===== src/rtl/riscv_dift_tag_unit_pkg.sv =====
// Shared DIFT definitions: instruction classes, TCR/TPR bit layout, propagation
// modes and the tag-unit FSM states.
package riscv_dift_tag_unit_pkg;

  localparam int unsigned TCR_WIDTH = 22;
  localparam int unsigned TPR_WIDTH = 18;

  typedef enum logic [2:0] {
    CLASS_INT     = 3'd0,
    CLASS_BRANCH  = 3'd1,
    CLASS_JUMP    = 3'd2,
    CLASS_SHIFT   = 3'd3,
    CLASS_CMP     = 3'd4,
    CLASS_LOGICAL = 3'd5,
    CLASS_LOAD    = 3'd6,
    CLASS_STORE   = 3'd7
  } dift_class_e;

  typedef enum logic [1:0] {
    RUN,
    REQ,
    FLUSH
  } dift_state_e;

  typedef struct packed {
    logic rs1;
    logic rs2;
    logic rd_old;
    logic mem;
    logic pc;
  } dift_tags_t;

  // TCR check-enable bit indices; jumps only check their source register.
  localparam int unsigned INT_CHECK_S1     = 0;
  localparam int unsigned INT_CHECK_S2     = 1;
  localparam int unsigned INT_CHECK_D      = 2;
  localparam int unsigned BRANCH_CHECK_S1  = 3;
  localparam int unsigned BRANCH_CHECK_S2  = 4;
  localparam int unsigned JUMP_CHECK_S1    = 5;
  localparam int unsigned SHIFT_CHECK_S1   = 6;
  localparam int unsigned SHIFT_CHECK_S2   = 7;
  localparam int unsigned SHIFT_CHECK_D    = 8;
  localparam int unsigned CMP_CHECK_S1     = 9;
  localparam int unsigned CMP_CHECK_S2     = 10;
  localparam int unsigned CMP_CHECK_D      = 11;
  localparam int unsigned LOGICAL_CHECK_S1 = 12;
  localparam int unsigned LOGICAL_CHECK_S2 = 13;
  localparam int unsigned LOGICAL_CHECK_D  = 14;
  localparam int unsigned LOAD_CHECK_S     = 15;
  localparam int unsigned LOAD_CHECK_SA    = 16;
  localparam int unsigned LOAD_CHECK_D     = 17;
  localparam int unsigned STORE_CHECK_S    = 18;
  localparam int unsigned STORE_CHECK_D    = 19;
  localparam int unsigned STORE_CHECK_DA   = 20;
  localparam int unsigned EXECUTE_PC       = 21;

  // TPR propagation-mode field bit indices; bit 14 is reserved.
  localparam int unsigned TPR_INT_LOW       = 0;
  localparam int unsigned TPR_INT_HIGH      = 1;
  localparam int unsigned TPR_JUMP_LOW      = 2;
  localparam int unsigned TPR_JUMP_HIGH     = 3;
  localparam int unsigned TPR_SHIFT_LOW     = 4;
  localparam int unsigned TPR_SHIFT_HIGH    = 5;
  localparam int unsigned TPR_CMP_LOW       = 6;
  localparam int unsigned TPR_CMP_HIGH      = 7;
  localparam int unsigned TPR_LOGICAL_LOW   = 8;
  localparam int unsigned TPR_LOGICAL_HIGH  = 9;
  localparam int unsigned TPR_STORE_LOW     = 10;
  localparam int unsigned TPR_STORE_HIGH    = 11;
  localparam int unsigned TPR_LOAD_LOW      = 12;
  localparam int unsigned TPR_LOAD_HIGH     = 13;
  localparam int unsigned TPR_STORE_DATA_EN = 15;
  localparam int unsigned TPR_LOAD_ADDR_EN  = 16;
  localparam int unsigned TPR_STORE_ADDR_EN = 17;

  localparam logic [1:0] ALU_MODE_OLD   = 2'b00;
  localparam logic [1:0] ALU_MODE_AND   = 2'b01;
  localparam logic [1:0] ALU_MODE_OR    = 2'b10;
  localparam logic [1:0] ALU_MODE_CLEAR = 2'b11;

  function automatic logic prop_result(logic [1:0] mode, logic a, logic b, logic old);
    logic r;
    case (mode)
      ALU_MODE_AND:   r = a & b;
      ALU_MODE_OR:    r = a | b;
      ALU_MODE_CLEAR: r = 1'b0;
      default:        r = old;
    endcase
    return r;
  endfunction

endpackage


===== src/rtl/riscv_dift_tag_unit_prio_enc.sv =====
// Lowest-set-bit priority encoder with an any-bit flag; selects the violated
// check reported as the security exception cause.
module riscv_dift_prio_enc #(
  parameter int unsigned WIDTH     = 22,
  parameter int unsigned IDX_WIDTH = 5
) (
  input  logic [WIDTH-1:0]     vec_i,
  output logic [IDX_WIDTH-1:0] idx_o,
  output logic                 any_o
);

  always_comb begin
    idx_o = '0;
    for (int unsigned i = WIDTH; i > 0; i--) begin
      if (vec_i[i-1]) idx_o = IDX_WIDTH'(i - 1);
    end
  end

  assign any_o = |vec_i;

endmodule


===== src/rtl/riscv_dift_tag_unit.sv =====
// EX-stage DIFT tag unit: TCR violation check, TPR tag propagation and the
// security-exception req/ack handshake with pipeline stall.
module riscv_dift_tag_unit
  import riscv_dift_tag_unit_pkg::*;
#(
  parameter int unsigned CNT_WIDTH   = 16,
  parameter int unsigned CAUSE_WIDTH = 5
) (
  input  logic                   clk,
  input  logic                   rst_n,
  input  logic [TCR_WIDTH-1:0]   tcr_i,
  input  logic [TPR_WIDTH-1:0]   tpr_i,
  input  logic                   valid_i,
  input  logic [2:0]             class_i,
  input  logic                   tag_rs1_i,
  input  logic                   tag_rs2_i,
  input  logic                   tag_rd_old_i,
  input  logic                   tag_mem_i,
  input  logic                   tag_pc_i,
  output logic                   tag_o,
  output logic                   tag_we_o,
  output logic                   exc_req_o,
  output logic [CAUSE_WIDTH-1:0] exc_cause_o,
  input  logic                   exc_ack_i,
  output logic                   stall_o,
  output logic [CNT_WIDTH-1:0]   viol_cnt_o,
  input  logic                   viol_clr_i
);

  dift_class_e            cls;
  dift_tags_t             tags;
  dift_state_e            state_q;
  logic [TCR_WIDTH-1:0]   viol_d;
  logic                   viol_any;
  logic [CAUSE_WIDTH-1:0] cause_d, cause_q;
  logic [1:0]             mode;
  logic                   op_a, op_b, op_old;
  logic                   tag_d, tag_q, tag_we_q, exc_req_q;
  logic                   enter_req;
  logic [CNT_WIDTH-1:0]   cnt_q;
  logic                   unused_tpr;

  assign cls        = dift_class_e'(class_i);
  assign tags       = '{rs1: tag_rs1_i, rs2: tag_rs2_i, rd_old: tag_rd_old_i,
                        mem: tag_mem_i, pc: tag_pc_i};
  assign unused_tpr = tpr_i[14];

  always_comb begin
    viol_d = '0;
    unique case (cls)
      CLASS_INT: begin
        viol_d[INT_CHECK_S1] = tcr_i[INT_CHECK_S1] & tags.rs1;
        viol_d[INT_CHECK_S2] = tcr_i[INT_CHECK_S2] & tags.rs2;
        viol_d[INT_CHECK_D]  = tcr_i[INT_CHECK_D]  & tags.rd_old;
      end
      CLASS_BRANCH: begin
        viol_d[BRANCH_CHECK_S1] = tcr_i[BRANCH_CHECK_S1] & tags.rs1;
        viol_d[BRANCH_CHECK_S2] = tcr_i[BRANCH_CHECK_S2] & tags.rs2;
      end
      CLASS_JUMP: viol_d[JUMP_CHECK_S1] = tcr_i[JUMP_CHECK_S1] & tags.rs1;
      CLASS_SHIFT: begin
        viol_d[SHIFT_CHECK_S1] = tcr_i[SHIFT_CHECK_S1] & tags.rs1;
        viol_d[SHIFT_CHECK_S2] = tcr_i[SHIFT_CHECK_S2] & tags.rs2;
        viol_d[SHIFT_CHECK_D]  = tcr_i[SHIFT_CHECK_D]  & tags.rd_old;
      end
      CLASS_CMP: begin
        viol_d[CMP_CHECK_S1] = tcr_i[CMP_CHECK_S1] & tags.rs1;
        viol_d[CMP_CHECK_S2] = tcr_i[CMP_CHECK_S2] & tags.rs2;
        viol_d[CMP_CHECK_D]  = tcr_i[CMP_CHECK_D]  & tags.rd_old;
      end
      CLASS_LOGICAL: begin
        viol_d[LOGICAL_CHECK_S1] = tcr_i[LOGICAL_CHECK_S1] & tags.rs1;
        viol_d[LOGICAL_CHECK_S2] = tcr_i[LOGICAL_CHECK_S2] & tags.rs2;
        viol_d[LOGICAL_CHECK_D]  = tcr_i[LOGICAL_CHECK_D]  & tags.rd_old;
      end
      CLASS_LOAD: begin
        viol_d[LOAD_CHECK_S]  = tcr_i[LOAD_CHECK_S]  & tags.mem;
        viol_d[LOAD_CHECK_SA] = tcr_i[LOAD_CHECK_SA] & tags.rs1;
        viol_d[LOAD_CHECK_D]  = tcr_i[LOAD_CHECK_D]  & tags.rd_old;
      end
      CLASS_STORE: begin
        viol_d[STORE_CHECK_S]  = tcr_i[STORE_CHECK_S]  & tags.rs2;
        viol_d[STORE_CHECK_D]  = tcr_i[STORE_CHECK_D]  & tags.mem;
        viol_d[STORE_CHECK_DA] = tcr_i[STORE_CHECK_DA] & tags.rs1;
      end
    endcase
    viol_d[EXECUTE_PC] = tcr_i[EXECUTE_PC] & tags.pc;
  end

  riscv_dift_prio_enc #(
    .WIDTH     (TCR_WIDTH),
    .IDX_WIDTH (CAUSE_WIDTH)
  ) u_prio_enc (
    .vec_i (viol_d),
    .idx_o (cause_d),
    .any_o (viol_any)
  );

  // Memory classes swap in the memory tag and gate address/data tags by TPR enables.
  always_comb begin
    mode   = ALU_MODE_OLD;
    op_a   = tags.rs1;
    op_b   = tags.rs2;
    op_old = tags.rd_old;
    unique case (cls)
      CLASS_INT:     mode = {tpr_i[TPR_INT_HIGH],     tpr_i[TPR_INT_LOW]};
      CLASS_BRANCH:  mode = ALU_MODE_OLD;
      CLASS_JUMP:    mode = {tpr_i[TPR_JUMP_HIGH],    tpr_i[TPR_JUMP_LOW]};
      CLASS_SHIFT:   mode = {tpr_i[TPR_SHIFT_HIGH],   tpr_i[TPR_SHIFT_LOW]};
      CLASS_CMP:     mode = {tpr_i[TPR_CMP_HIGH],     tpr_i[TPR_CMP_LOW]};
      CLASS_LOGICAL: mode = {tpr_i[TPR_LOGICAL_HIGH], tpr_i[TPR_LOGICAL_LOW]};
      CLASS_LOAD: begin
        mode = {tpr_i[TPR_LOAD_HIGH], tpr_i[TPR_LOAD_LOW]};
        op_a = tags.mem;
        op_b = tags.rs1 & tpr_i[TPR_LOAD_ADDR_EN];
      end
      CLASS_STORE: begin
        mode   = {tpr_i[TPR_STORE_HIGH], tpr_i[TPR_STORE_LOW]};
        op_a   = tags.rs2 & tpr_i[TPR_STORE_DATA_EN];
        op_b   = tags.rs1 & tpr_i[TPR_STORE_ADDR_EN];
        op_old = tags.mem;
      end
    endcase
    tag_d = prop_result(mode, op_a, op_b, op_old);
  end

  assign enter_req = (state_q == RUN) && valid_i && viol_any;

  always_ff @(posedge clk or negedge rst_n) begin
    if (!rst_n) begin
      state_q   <= RUN;
      tag_q     <= 1'b0;
      tag_we_q  <= 1'b0;
      exc_req_q <= 1'b0;
      cause_q   <= '0;
      cnt_q     <= '0;
    end else begin
      tag_we_q <= 1'b0;
      if (viol_clr_i) begin
        cnt_q <= '0;
      end else if (enter_req && (cnt_q != '1)) begin
        cnt_q <= cnt_q + CNT_WIDTH'(1);
      end
      unique case (state_q)
        RUN: begin
          if (valid_i) begin
            tag_q    <= tag_d;
            tag_we_q <= (cls != CLASS_BRANCH) && !viol_any;
            if (viol_any) begin
              state_q   <= REQ;
              exc_req_q <= 1'b1;
              cause_q   <= cause_d;
            end
          end
        end
        REQ: begin
          if (exc_ack_i) begin
            state_q   <= FLUSH;
            exc_req_q <= 1'b0;
            cause_q   <= '0;
          end
        end
        FLUSH:   state_q <= RUN;
        default: state_q <= RUN;
      endcase
    end
  end

  assign tag_o       = tag_q;
  assign tag_we_o    = tag_we_q;
  assign exc_req_o   = exc_req_q;
  assign exc_cause_o = cause_q;
  assign stall_o     = (state_q != RUN);
  assign viol_cnt_o  = cnt_q;

endmodule


===== config.mk =====
export PLATFORM = ihp-sg13g2
export DESIGN_NAME = riscv_dift_tag_unit
export DESIGN_NICKNAME = d
export VERILOG_FILES = /design/src/rtl/riscv_dift_tag_unit_pkg.sv /design/src/rtl/riscv_dift_tag_unit_prio_enc.sv /design/src/rtl/riscv_dift_tag_unit.sv
export SDC_FILE = /design/constraint.sdc
export NUM_CORES = 1
export LEC_CHECK = 0
export ABC_AREA = 1
export BUFFER_PORTS_ARGS = -buffer_cell sg13g2_buf_2
export CAP_MARGIN = 20
export CORE_UTILIZATION = 46
export CTS_BUF_LIST = sg13g2_buf_16
export DETAILED_ROUTE_END_ITERATION = 6
export PLACE_DENSITY = 0.78
export SLEW_MARGIN = 15
export SYNTH_ARGS = -nofsm -noshare
export SYNTH_HDL_FRONTEND = slang
export SYNTH_SLANG_ARGS = --single-unit

===== constraint.sdc =====
create_clock -name clk -period 1.76 [get_ports clk]
set_input_delay 0.528 -clock clk [delete_from_list [all_inputs] [get_ports clk]]
set_output_delay 0.528 -clock clk [all_outputs]
set_load 0.05 [all_outputs]

# [Yosys cells after proc, flatten, opt, wreduce, memory -nomap -nowiden]
# Cells that the tools add are included.
[totals] elab_cells=115 regBits=26
[classes] n_reduce_logical=14 mux=51 bitwise_logic=27 n_addsub=1 eq_ne=16
[ops] op="two-way mux 5 bit" n=25
[ops] op="two-way mux 16 bit" n=2
[ops] op="bitwise AND 1 bit" n=26
[ops] op="OR reduction 22 bit" n=1
[ops] op="two-way mux 3 bit" n=6
[ops] op="adder 16 x 1 -> 16 bit, second input constant" n=1
[ops] op="inequality test 16 bit, second input constant" n=1
[ops] op="one-hot mux 2 bit (8 select lines)" n=1
[ops] op="equality test 3 bit, second input constant" n=4
[ops] op="one-hot mux 5 bit (2 select lines)" n=1
[ops] op="two-way mux 2 bit" n=4
[ops] op="two-way mux 1 bit" n=7
[ops] op="equality test 3 x 2 -> 1 bit, second input constant" n=2
[ops] op="inequality test 2 bit, second input constant" n=3
[ops] op="one-hot mux 1 bit (2 select lines)" n=3
[ops] op="nonzero test 2 bit" n=3
[ops] op="equality test 2 x 1 -> 1 bit, second input constant" n=2
[ops] op="equality test 2 bit, second input constant" n=2
[ops] op="logical AND 1 bit" n=4
[ops] op="one-hot mux 2 bit (2 select lines)" n=1
[ops] op="AND reduction 4 bit" n=1
[ops] op="equality test 3 x 1 -> 1 bit, second input constant" n=1
[ops] op="zero test 3 bit" n=1
[ops] op="inequality test 3 x 1 -> 1 bit, second input constant" n=1
[ops] op="6 further kinds" n=6

# [Depth between registers and ports, before layout]
# Gate-level depths: netlist of the first run.
[logic_depth] word_depth=26 depth_mapped=26 ltp_nobuf=25

# [Cells and area by module]
# From an unflattened synthesis of the first run, not the netlist that was laid out.
[hier_totals] hier_cells=312 area_unflattened_um2=3728.6
[by_module_without_submodules] module="riscv_dift_tag_unit" area_each_um2=3089.9 n_inst=1 cells_per_inst=241
[by_module_without_submodules] module="riscv_dift_prio_enc" area_each_um2=638.7 n_inst=1 cells_per_inst=71

# [Worst setup path before layout of the first run]
# Ideal clock, no wire load.
[synth_path] path_type="input to register" startpoint="input port class_i[0]" endpoint="register cnt_q[10], in the netlist viol_cnt_o[10]" arrival_time_ns=1.729 path_slack_ns=-0.091 setup_ns=0.122 path_buffers=0 cell_stages=16 path_cell_list="inv_2 > nor3_2 > nand3_1 > and2_1 > nor2b_1 > nand2_1 > nor4_2 > a21oi_2 > inv_2 > a21oi_2 > nand2b_2 > inv_2 > nand3_1 > nor2b_2 > nor2_1 > nor2_1"
[synth_between] elab_chain_cells=6
[synth_lines] element="from (decl)" line_no="riscv_dift_tag_unit.sv:14" source="input logic [2:0] class_i,"
[synth_lines] element="equality test 3 x 1 -> 1 bit, or another cell as far along" line_no="riscv_dift_tag_unit.sv:50" source="unique case (cls)"
[synth_lines] element="two-way mux 2 bit, or another cell as far along" line_no="riscv_dift_tag_unit.sv:50"
[synth_lines] element="OR reduction 22 bit (*)" line_no="riscv_dift_tag_unit_prio_enc.sv:19" source="assign any_o = |vec_i;"
[synth_lines] element="logical AND 1 bit (*)" line_no="riscv_dift_tag_unit.sv:127" source="assign enter_req = (state_q == RUN) && valid_i && viol_any;"
[synth_lines] element="logical AND 1 bit (*)" line_no="riscv_dift_tag_unit.sv:141" source="end else if (enter_req && (cnt_q != '1)) begin"
[synth_lines] element="nonzero test 2 bit (no source line) (*)"
[synth_lines] element="to (signal assigned)" line_no="riscv_dift_tag_unit.sv:142" source="cnt_q <= cnt_q + CNT_WIDTH'(1);"
[synth_lines] element="to (decl)" line_no="riscv_dift_tag_unit.sv:40" source="logic [CNT_WIDTH-1:0] cnt_q;"
# Every way passes the cells marked *; elsewhere a longest branch is shown, timed or not.
# A chain may end at the register's enable or synchronous reset.

# [Final worst setup path of the first run]
[layout_path] startpoint="input port class_i[1]" endpoint="register cnt_q[10], in the netlist viol_cnt_o[10]"
# The elaborated chain is that of the path after synthesis.

==> results.md, run 1 <==
Outcome:
- The run finished, with violations left.
- The checks that failed: setup timing.

Worst hold path:
- The classification of the worst-slack hold path is reg2reg.
- In this run the most critical hold path is launched from exc_cause_o[0]$_DFFE_PN0P_.

Global route:
- The number of global-route vias before repair is about 2.2k.
- Entering global routing, the biggest net connects 9 pins.
- The combined global-route utilization of all metal layers is 0.0839.
- The first global-routing pass estimated around 13000 µm of wire.
- The number of antenna violations at the first check in global routing is 0.
- The aggregate global routing overflow is 0.

Floorplanning:
- After floorplanning, the core was sized to cover between 6000 and 7000 µm².
- The die is 118 µm tall.
- The well tap count is 0.
- The count of standard-cell rows is 21.
- The initial cell density of the core is 0.485.
- The horizontal extent of the die is ~120 µm.
- For this design the top-level I/O count stands at 78.
- The die area is approximately 14000 µm².

Clock network:
- TritonCTS built the clock tree.
- The later pin in the worst-skew pair is clocked with a latency of around 0.14 ns.
- The clock net in this run drives a total of 26 sinks.
- The clock-pin slew of the registers on the worst-case setup and hold paths is roughly 0.020 ns.
- The buffer cell driving the clock tree root is buf_16.
- The maximum level of the CTS H-tree is 2.
- The maximum clock path buffer count is 2.
- The clock buffer count from CTS is 5.

STA:
- Setup violations remaining at the end of the flow were counted as 16.
- The worst hold-check slack is approximately 0.29 ns.
- The final clock skew is around 0.0011 ns.
- Setup repair after global routing could not meet its margin everywhere.
- Setup total negative slack on the finished layout was measured at -1.39 ns.
- The post-layout worst setup margin is -0.129 ns.
- The hold violation count in the final report was 0.
- Derived from the worst setup path, the maximum achievable clock frequency is about 530 MHz.
- The time the worst path needs with I/O delays and setup is around 1.9 ns.
- Dividing the final minimum period by the clock period gives 1.07.
- The pin slew with the least headroom to its limit is approximately 0.27 ns.
- The max-fanout violation count came to 0.
- The number of max-slew violations in the final report was 0.
- Headroom to the max-slew limit came out at 0.894.

Synth:
- The synthesized area per cell is 12.8 µm².
- The area of the mapped netlist is 3180 µm².
- In this run, distinct cell masters in the synthesized netlist total 29.
- The net count after synthesis is around 300.
- Of the synthesized area, sequential elements account for 0.400.
- The synthesized design contains 26 register bits.
- For this run, the number of Yosys warnings is 1.
- The number of instances in the synthesized netlist is about 250.

Cells and area:
- Of the cells placed in the final design, the portion with a size suffix greater than 1 is 0.293.
- For this run, the post-layout net count is between 400 and 500.
- In the final layout, the multi-input gates occupy around 1800 µm².
- The area occupied by registers is 1280 µm².
- Relative to the synthesized area, the layout overhead comes to 57.7%.
- The diode insertion count for antenna repair is 0.
- Once layout is done, the placed cells without fillers occupy approximately 5000 µm².
- Counting the fill cells in the layout gives just over 300.

Worst setup path:
- STA classifies the critical path startpoint as an input pin.
- The cell with the biggest individual delay on the critical path is nor3_1.
- Data on the critical path arrives at its endpoint at between 1.5 and 2 ns.
- The required arrival time at the worst endpoint is 1.77 ns.
- Walking the worst path, the cells encountered are buf_16, buf_1, nor3_1, buf_2, nand3_1, nand2_1, nor4_2, a21oi_2, inv_2, a21oi_2, nand2b_2, inv_2, nand3_1, nor2b_2, nor2_2, nor2_1.
- In this run the critical register-to-register path is launched from viol_cnt_o[2]$_DFFE_PN0P_.
- Of all nets on the critical path, the largest fanout is 7.
- The start-to-end type of the worst setup path is in2reg.
- The first element of the critical path is class_i[1].
- STA classifies the critical path endpoint as a register.
- The stage delay of the slowest cell on the critical path is about 0.16 ns.

Drt:
- The iteration-0 DRC count of the detailed router is roughly 160.
- The detailed router put a total of 4810 µm of wire on Metal2.
- The routed via count is 2240.
- After detailed routing, the Metal3 layer carries 3620 µm of wire.
- Wire segments on Metal4 add up to 323 µm in the final route.
- The mean number of vias per cell is roughly 5.3.
- For this block, the routed nets add up to 8750 µm of wire.
- The detailed-route wire length per cell is around 21 µm.
- The detail route stage leaves a number of antenna-violating nets equal to 0.
- After detailed routing, the number of remaining DRC violations is 0.
- The pre-antenna-repair detailed-routing pass consisted of 4 iterations.

Pwr:
- The worst-case IR drop observed on VDD is 8.08 mV.
- In this run the static leakage power is 136 nW.
- The power density relative to cell area is roughly 400 nW/µm².

Job:
- The total of max-cap violations is 0.

Placed design:
- Once placement finished, the instance area stood at between 4000 and 5000 µm².
- Prior to clock tree synthesis, the placed netlist has a worst setup slack of -0.271 ns.
- The count of buffers added on input and output ports is 76.
- The placer's final routability congestion estimate is between 0.5 and 0.6.
- The placed wire-length estimate after detailed placement is a little under 7000 µm.
## kinds of logic (layout without fill, tap and decap cells)
kind of cell	Yosys count	after routing	synth area share
AOI/OAI and AO/OA	28	28	0.0930
xor gates and xnor gates	1	1	0.00456
buffers and inverters	33	208	0.0605
DFF	26	26	0.400
and+or+nand+nor	160	160	0.442
## worst max-delay path: cells and delay by family
family / cells / cell delay [ns]
AO/OA/AOI/OAI: 2 / 0.24
buffers and inverters: 5 / 0.36
AND/OR/NAND/NOR: 9 / 0.78
## cell usage in the layout, fill, tap and decap left out, drive strengths merged, types with 2 or more instances in the layout
master,n
and3,2
nor2,25
and2,2
inv,34
nor3,17
buf,174
dfrbpq,26
a21oi,11
a221oi,4
nor2b,15
nand2b,3
nand3,29
a21o,2
o21ai,10
nor4,3
nand2,56
nand4,6
## Yosys cell counts, drive strengths merged
library cell	count	area, µm²
nor3	17	176
a22oi	1	10.8
and2	2	18.1
buf	2	14.5
o21ai	10	90.7
and4	1	14.5
nand3b	1	12.7
nor4	3	43.5
nor2	25	192
nand2	56	414
and3	2	25.4
inv	31	178
nand3	29	263
dfrbpq	26	1270
nand2b	3	32.7
nor2b	15	147
a221oi	4	58.1
xor2	1	14.5
a21oi	11	111
nand4	6	65.3
a21o	2	25.4
## final timing paths
path	to	cells past startpoint	slack [ns]
max	viol_cnt_o[10]$_DFFE_PN0P_	16	-0.13
min	exc_cause_o[0]$_DFFE_PN0P_	2	0.29
max reg2reg	viol_cnt_o[14]$_DFFE_PN0P_	15	-0.11
min reg2reg	exc_cause_o[0]$_DFFE_PN0P_	2	0.29
max in group asynchronous	viol_cnt_o[1]$_DFFE_PN0P_	2	0.84
min in group asynchronous	viol_cnt_o[15]$_DFFE_PN0P_	1	0.63
## power by group
part / internal, mW / switching, mW / total [mW]
Clock: 0.419 / 0.176 / 0.595
Sequential: 0.908 / 0.0257 / 0.933
Combinational: 0.182 / 0.292 / 0.474
Total: 1.51 / 0.494 / 2.00
## sequential cells by signal (all words and copies together), names as in the netlist
signal,cells
tag_we_o,1
viol_cnt_o,16
tag_o,1
state_q,2
exc_cause_o,5
exc_req_o,1
## layout make-up
cell class                      count  area share
Inverter                           31      0.0412
Sequential cell                    26       0.255
Multi-Input combinational cell    189       0.354
Clock inverter                      3     0.00325
Clock buffer                        5      0.0452
Timing Repair Buffer              169       0.301
## stage by stage
| stage | total power [mW] | instances | utilization |
|---|---|---|---|
| after global routing | 2.08 | 423 | 0.766 |
| after CTS | 1.99 | 412 | 0.735 |
| final | 2.00 | 423 | 0.766 |
| after detailed placement | 1.37 | 394 | 0.674 |
| after global placement | 1.37 | 394 | 0.674 |
| after floorplan | 1.19 | 248 | - |
## routing by layer
layer | up-vias | GRT usage | part of all wire
Metal5 | - | 0 | 0
Metal4 | 0 | 0.00103 | 0.037
Metal3 | 78 | 0.128 | 0.41
Metal2 | 962 | 0.219 | 0.55
Metal1 | 1200 | - | -
## what timing repair did
item                                    CTS  global route
pin swaps                                10            19
endpoints found under the setup margin   20            21
setup buffers                            10            12
gates cloned                              0             0
hold buffers                              0             0
gates resized for setup                  12            15
Note: power is estimated with default switching activity, not from simulation.
==> inputs of run 2 (changes only) <==
--- a/config.mk
+++ b/config.mk
@@ -8,11 +8,12 @@
 export ABC_AREA = 1
 export BUFFER_PORTS_ARGS = -buffer_cell sg13g2_buf_2
 export CAP_MARGIN = 20
-export CORE_UTILIZATION = 46
+export CORE_UTILIZATION = 48
 export CTS_BUF_LIST = sg13g2_buf_16
 export DETAILED_ROUTE_END_ITERATION = 6
-export PLACE_DENSITY = 0.78
+export PLACE_DENSITY = 0.79
 export SLEW_MARGIN = 15
 export SYNTH_ARGS = -nofsm -noshare
 export SYNTH_HDL_FRONTEND = slang
+export SYNTH_HIERARCHICAL = 1
 export SYNTH_SLANG_ARGS = --single-unit
==> results.md, run 2 <==
Cells and area:
- The area overhead of the layout relative to synthesis is 46.3%.
- The number of antenna diodes in the final layout is 0.
- At the end of the flow the core is filled with cells to 0.747.
- Counting the fill cells in the layout gives around 370.
- The library cells used most frequently in the layout, excluding fill and tap cells, are buf_1, buf_2, nand2_1.
- The share of final-layout standard cells stronger than drive strength 1 is 0.301.
- Once layout is done, the placed cells without fillers occupy between 5000 and 6000 µm².
- The number of flip-flops in the largest register is 16.
- The number of nets in the finished design is 535.
- The count of non-filler cells in the finished layout is around 480.
- Leaving out fill and tap cells, the most frequent cell in the layout is buf_1.

STA:
- Setup repair after global routing could not meet its margin everywhere.
- The worst hold-check slack is between 0.2 and 0.3 ns.
- In the final timing run, aggregate negative setup slack is -1.70 ns.
- For this run, the top clock speed supported by timing is between 500 and 600 MHz.
- The number of max-slew violations in the final report was 0.
- Headroom to the max-slew limit came out at 0.904.
- Between clock sinks in the finished design, the worst skew comes to just under 0.002 ns.
- The final cycle utilization of the critical path is 1.06.
- The hold violation count in the final report was 0.
- Setup violations remaining at the end of the flow were counted as 22.
- The max-fanout violation count is 0.
- At the pin with the least slew margin, the transition time is 0.241 ns.
- The post-layout worst setup margin is -0.106 ns.
- The time the worst path needs with I/O delays and setup is roughly 1.9 ns.

Global route:
- The aggregate global routing overflow is 0.
- The number of antenna violations at the first check in global routing is 0.
- The number of global-route vias before repair is 2495.
- The combined global-route utilization of all metal layers is 0.0864.
- The first global-routing pass estimated 15200 µm of wire.
- The pin count of the biggest net entering global routing is 9.

Drt:
- The DRC violation count after routing is 0.
- Wires add up to around 9500 µm.
- Dividing the detail-routed wire length by the instance count gives around 20 µm.
- The iteration-0 DRC count of the detailed router is 130.
- Detailed routing inserted a total of 2506 vias.
- The detailed-router iteration count before antenna repair is 4.
- The mean number of vias per cell is around 5.2.
- The post-route antenna net violation count is 0.

Clock network:
- The clock latency reported for the late side of the worst-skew pair is around 0.14 ns.
- The clock-pin slew of the registers on the worst-case setup and hold paths is about 0.02 ns.
- The maximum clock path buffer count is 2.
- TritonCTS built the clock tree.
- The tree is rooted in a buf_16.
- The H-tree was split into 2 levels.
- The clock buffer count from CTS is 5.
- After clock tree synthesis, the flow added hold-fix buffers numbering 0.
- The clock net sink count is 26.

Floorplanning:
- The die covers about 15000 µm².
- The well tap count is 0.
- The vertical die dimension is ~120 µm.
- The area of the core is between 7000 and 8000 µm².
- between 70 and 80 I/O pins were placed.
- The horizontal extent of the die is between 100 and 150 µm.
- The initial cell density of the core is 0.510.
- The floorplan has 22 rows.

Pwr:
- The completed layout was analyzed and its total power is 2.01 mW.
- The fraction of power consumed by sequential logic is 0.464.
- The clock network fraction of design power is 0.294.
- Summed over all cells, the static leakage comes to approximately 150 nW.
- The net switching fraction of the power is 0.250.
- For this design the ratio of total power to cell area is roughly 370 nW/µm².
- IR analysis of the VDD net gives a maximum drop of between 6 and 7 mV.
- The power dissipated by switching net loads is between 0.5 and 0.6 mW.
- The relative contribution of combinational cells to total power is 0.242.
- The internal portion of the total power is 1.51 mW.

Synth:
- After synthesis, the most frequently instantiated cells are nand2_1, inv_1, nor2_1.
- The share of synthesized area in the top cell type comes to 0.342.
- The synthesized design contains 26 register bits.
- In the synthesized netlist, the number of instances is 312.
- The number of different library cells used by synthesis comes to 24.
- After synthesis, the mean cell area works out to roughly 12 µm².
- The sequential fraction of the synthesis area is 0.342.
- Yosys instantiated no cell more often than nand2_1.
- The number of nets in the synthesized netlist is approximately 370.
- The biggest area contributor in the post-synthesis netlist is dfrbpq_1.
- The most used flip-flop cell after synthesis is dfrbpq_1.
- The area of the mapped netlist is ~3700 µm².
- Sorting the synthesized cells by area gives the leading types as dfrbpq_1, nand2_1, and3_1.
- The number of warnings reported in the yosys synthesis log is 4.

Placed design:
- The congestion estimate from routability-driven global placement came to approximately 0.59.
- The setup slack after placement is -0.297 ns.
- The count of buffers from port buffering is 76.
- The instance area at placement is 4970 µm².
- The number of placed instances, taps included, is 460.
- The placed wire-length estimate after detailed placement is around 7300 µm.

Worst hold path:
- The path class of the tightest hold or removal check is reg2reg.
- The number of instances on the worst hold path is 2.
- The launch instance of the worst min-delay path is exc_cause_o[0]$_DFFE_PN0P_.

Worst setup path:
- The largest single stage delay on the critical path is 0.17 ns.
- The start-to-end type of the worst setup path is in2reg.
- The critical-path maximum fanout is 6.
- The nature of the critical path startpoint is an input pin.
- The cell with the biggest individual delay on the critical path is and3_2.
- Walking the worst path, the cells encountered are buf_16, buf_1, nand3_1, inv_2, and3_2, inv_8, nand3_1, inv_1, and2_1, nand3_1, nor2b_2, nand2_2, nand2_2, buf_2, nand2_1, nand2_1.
- The reg-to-reg startpoint is viol_cnt_o[0]$_DFFE_PN0P_.
- The number of cells on the worst reg-to-reg path is 11.
- The most numerous cell type found on the critical path is nand3_1.
- The critical path data arrival time is 1.88 ns.
- The type of element capturing the critical path is a register.
- The first element of the critical path is class_i[2].
- The required arrival time at the worst endpoint is roughly 1.8 ns.

Job:
- The total of max-cap violations is 0.

Outcome:
- The run finished, with violations left.
- The checks that failed: setup timing.
==> run 2: critical path: cells and delay by family <==
kind	cells	cell delay, ns
and+or+nand+nor	10	0.91
buffers and inverters	6	0.44
==> run 2: kinds of logic after synthesis <==
kind of cell	after synthesis	share of synthesized area
simple gates	204	0.495
buf+inv	60	0.107
flops	26	0.342
compound gates	22	0.0564
==> run 2: per-layer routing <==
| metal | GRT usage | part of all wire | wire length, µm | vias up |
|---|---|---|---|---|
| Metal1 | - | - | - | 1359 |
| Metal2 | 0.241 | 0.56 | 5350 | 1075 |
| Metal3 | 0.117 | 0.39 | 3670 | 72 |
| Metal4 | 0.00428 | 0.050 | 479 | 0 |
| Metal5 | 0 | 0 | 0 | - |
==> run 2: timing repair <==
item	in CTS	in global routing
endpoints found under the hold margin	0	0
gates resized for setup	18	8
pin swaps	8	12
setup buffers	17	2
endpoints found under the setup margin	21	24
==> run 2: cell type report <==
class / instances / area (µm²) / area share
flip-flops and latches: 26 / 1270 / 0.234
clock inverters: 2 / 10.9 / 0.00200
clock buffers: 5 / 227 / 0.0416
inverters: 54 / 354 / 0.0649
repair buffers: 169 / 1450 / 0.265
multi-input cells: 226 / 2140 / 0.393
==> run 2: path summary, 6_finish.rpt <==
check / endpoint / slack (ns)
max: viol_cnt_o[2]$_DFFE_PN0P_ / -0.11
min: exc_cause_o[0]$_DFFE_PN0P_ / 0.29
max reg2reg: viol_cnt_o[2]$_DFFE_PN0P_ / 0.13
min reg2reg: exc_cause_o[0]$_DFFE_PN0P_ / 0.29
max in group asynchronous: viol_cnt_o[8]$_DFFE_PN0P_ / 0.81
min in group asynchronous: viol_cnt_o[4]$_DFFE_PN0P_ / 0.64
==> run 2: power by group through the flow <==
stage	clock network [mW]	registers (mW)	logic (mW)
global route	0.620	0.938	0.529
detailed placement	0	0.938	0.460
CTS	0.600	0.933	0.485
finish	0.590	0.932	0.487
floorplan	0	1.04	0.172
global placement	0	0.937	0.449
==> inputs of run 3 (changes only) <==
--- a/config.mk
+++ b/config.mk
@@ -17,3 +17,4 @@
 export SYNTH_HDL_FRONTEND = slang
 export SYNTH_HIERARCHICAL = 1
 export SYNTH_SLANG_ARGS = --single-unit
+export TNS_END_PERCENT = 50
==> results.md, run 3 (synthesis gave the netlist of run 2 again) <==
Outcome:
- The run finished, with violations left.
- The checks that failed: setup timing.

Drt:
- The routed layout has ~2.6k vias.
- After detailed routing, the average wire length per cell comes to between 20 and 25 µm.
- The overall routed net length is between 9000 and 10000 µm.
- The pre-antenna-repair detailed-routing pass consisted of 4 iterations.
- The mean number of vias per cell is 5.30.
- After the first detailed-routing iteration, the DRC count stood at roughly 140.
- After detailed routing, the number of remaining DRC violations is 0.
- The post-route antenna net violation count is 0.

Global route:
- For this run, global-route usage on Metal3 was measured as 0.117.
- In the global route stage, Metal4 resource usage came out at 0.00428.
- The layer with the highest usage after global routing is Metal2.
- Entering global routing, the biggest net connects 9 pins.
- Summed over all layers, the global routing overflow is 0.
- The first-pass GRT wire length is between 15000 and 20000 µm.
- For this run, global-route usage on Metal2 was measured as 0.240.
- The number of antenna violations at the first check in global routing was 0.
- The number of global-route vias before repair was 2496.
- The combined global-route utilization of all metal layers is 0.0863.

Clock network:
- TritonCTS built the clock tree.
- Clock latency on the worst-skew pair, taken at its later pin, is 0.14 ns.
- The clock net sink count is 26.
- The clock passes through at most 2 buffers.
- The clock-pin slew of the registers on the worst-case setup and hold paths is around 0.020 ns.
- The clock buffer count from CTS is 5.
- The total of hold buffers inserted after clock tree synthesis is 0.
- The maximum level of the CTS H-tree is 2.
- In this run the clock root is driven by a buf_16.

Pwr:
- In this run the power density over the cells is about 370 nW/µm².
- The analysis attributes to cell leakage a power of roughly 150 nW.
- The power consumption is 2.02 mW.
- Across the VDD grid, the largest voltage drop is roughly 6.5 mV.

Cells and area:
- The library cells used most frequently in the layout, excluding fill and tap cells, are buf_1, buf_2, nand2_1.
- The register with the most flip-flops in the layout has 16 of them.
- The filler cells instantiated in the layout total about 360.
- The count of non-filler cells in the finished layout is around 500.
- For this run, the post-layout net count is approximately 540.
- The library cell used most frequently in the layout, excluding fill and tap cells, is buf_1.
- The area overhead of the layout relative to synthesis is 47.0%.
- Of the cells placed in the final design, the portion with a size suffix greater than 1 is 0.298.
- The total non-filler cell area in the finished layout is approximately 5500 µm².
- The number of antenna diodes in the final layout is 0.

Job:
- The tool flagged a number of max-cap violations equal to 0.

Worst setup path:
- STA puts the critical path data arrival time at 1.91 ns.
- The start-to-end type of the worst setup path is in2reg.
- The type of element capturing the critical path is a register.
- The critical-path maximum fanout is 4.
- The nature of the critical path startpoint is an input pin.
- At the worst endpoint, the required time is 1.77 ns.

Placed design:
- Counting tap cells, the placed design contains a total of 460 instances.
- The count of buffers from port buffering is 76.
- OpenSTA, run right after detailed placement, puts the worst setup slack at -0.297 ns.
- The placed wire-length estimate after detailed placement is around 7300 µm.
- At the end of routability-driven placement, the weighted congestion stood at around 0.59.
- The instance area at placement is 4970 µm².

STA:
- The count of final setup violators is 22.
- The final clock skew is 0.00174 ns.
- In the post-route analysis, the smallest setup slack over all paths is -0.138 ns.
- The final cycle utilization of the critical path is 1.08.
- The number of max-slew violations in the final report came to 0.
- The time the worst path needs with I/O delays and setup is roughly 1.9 ns.
- At the pin with the least slew margin, the transition time is roughly 0.25 ns.
- The max-slew headroom at the worst pin is 0.899.
- The hold violation count in the final report is 0.
- The max-fanout violation count is 0.
- The highest achievable clock rate is roughly 530 MHz.
- Setup repair after global routing could not meet its margin everywhere.

Floorplanning:
- The vertical die dimension is ~120 µm.
- The count of pins on the block boundary is 78.
- The initial cell density of the core is 0.510.
- The well tap count is 0.
- The die covers between 15000 and 20000 µm².
- The area of the core is between 7000 and 8000 µm².
- The count of standard-cell rows is 22.
- The die is around 120 µm wide.

Worst hold path:
- The classification of the worst-slack hold path is reg2reg.
-- run 3: what timing repair did --
| item | in CTS | in global routing |
|---|---|---|
| setup buffers | 16 | 3 |
| pin swaps | 8 | 9 |
| setup endpoints to repair | 21 | 24 |
| hold endpoints to repair | 0 | 0 |
| gates resized for setup | 14 | 13 |
-- run 3: cell type report --
type | instances | area (µm²) | area share
Clock buffer | 5 | 227 | 0.0414
Inverter | 54 | 354 | 0.0646
Timing Repair Buffer | 173 | 1480 | 0.271
Sequential cell | 26 | 1270 | 0.232
Clock inverter | 2 | 10.9 | 0.00199
Multi-Input combinational cell | 226 | 2130 | 0.389
-- run 3: power breakdown --
group          switching, mW  internal, mW  total (mW)
Clock                  0.175         0.417       0.593
Combinational          0.304         0.186       0.491
Sequential            0.0275         0.905       0.932
-- run 3: path summary, 6_finish.rpt --
check                           depth (start not counted)                        from                    endpoint  slack (ns)
worst max-delay path                                   19                  class_i[1]           tag_o$_DFFE_PN0P_       -0.14
worst min-delay path                                    2  exc_cause_o[0]$_DFFE_PN0P_  exc_cause_o[0]$_DFFE_PN0P_        0.29
worst max register to register                         12   viol_cnt_o[0]$_DFFE_PN0P_   viol_cnt_o[7]$_DFFE_PN0P_        0.14
worst min register to register                          2  exc_cause_o[0]$_DFFE_PN0P_  exc_cause_o[0]$_DFFE_PN0P_        0.29
max in group asynchronous                               2                       rst_n   viol_cnt_o[8]$_DFFE_PN0P_        0.82
min in group asynchronous                               1                       rst_n   viol_cnt_o[5]$_DFFE_PN0P_        0.63
-- run 3: metal layers --
layer   routed length (µm)  vias to the layer above  part of all wire
Metal3                3730                      106              0.38
Metal1                   -                     1366                 -
Metal2                5330                     1105              0.55
Metal5                   0                        -                 0
Metal4                 661                        0             0.068
-- run 3: worst max-delay path, stage by stage --
cell	delay, ns
buf_8	0.05
nand2_2	0.07
buf_1	0.08
buf_1	0.07
buf_1	0.06
buf_1	0.06
buf_1	0.07
buf_1	0.07
buf_1	0.07
buf_1	0.07
buf_1	0.07
buf_1	0.06
buf_1	0.07
a22oi_1	0.08
nand2_1	0.09
nor2_1	0.09
o21ai_1	0.09
a21oi_2	0.09
o21ai_1	0.07
-- run 3: through the flow --
| step | hold slack (ns) | setup TNS, ns | util |
|---|---|---|---|
| floorplan | 0.312 | -0.718 | - |
| global placement | 0.280 | -4.37 | 0.680 |
| detailed placement | 0.286 | -5.24 | 0.680 |
| CTS | 0.293 | -0.879 | 0.742 |
| global route | 0.304 | -4.43 | 0.750 |
| finish | 0.288 | -1.92 | 0.750 |
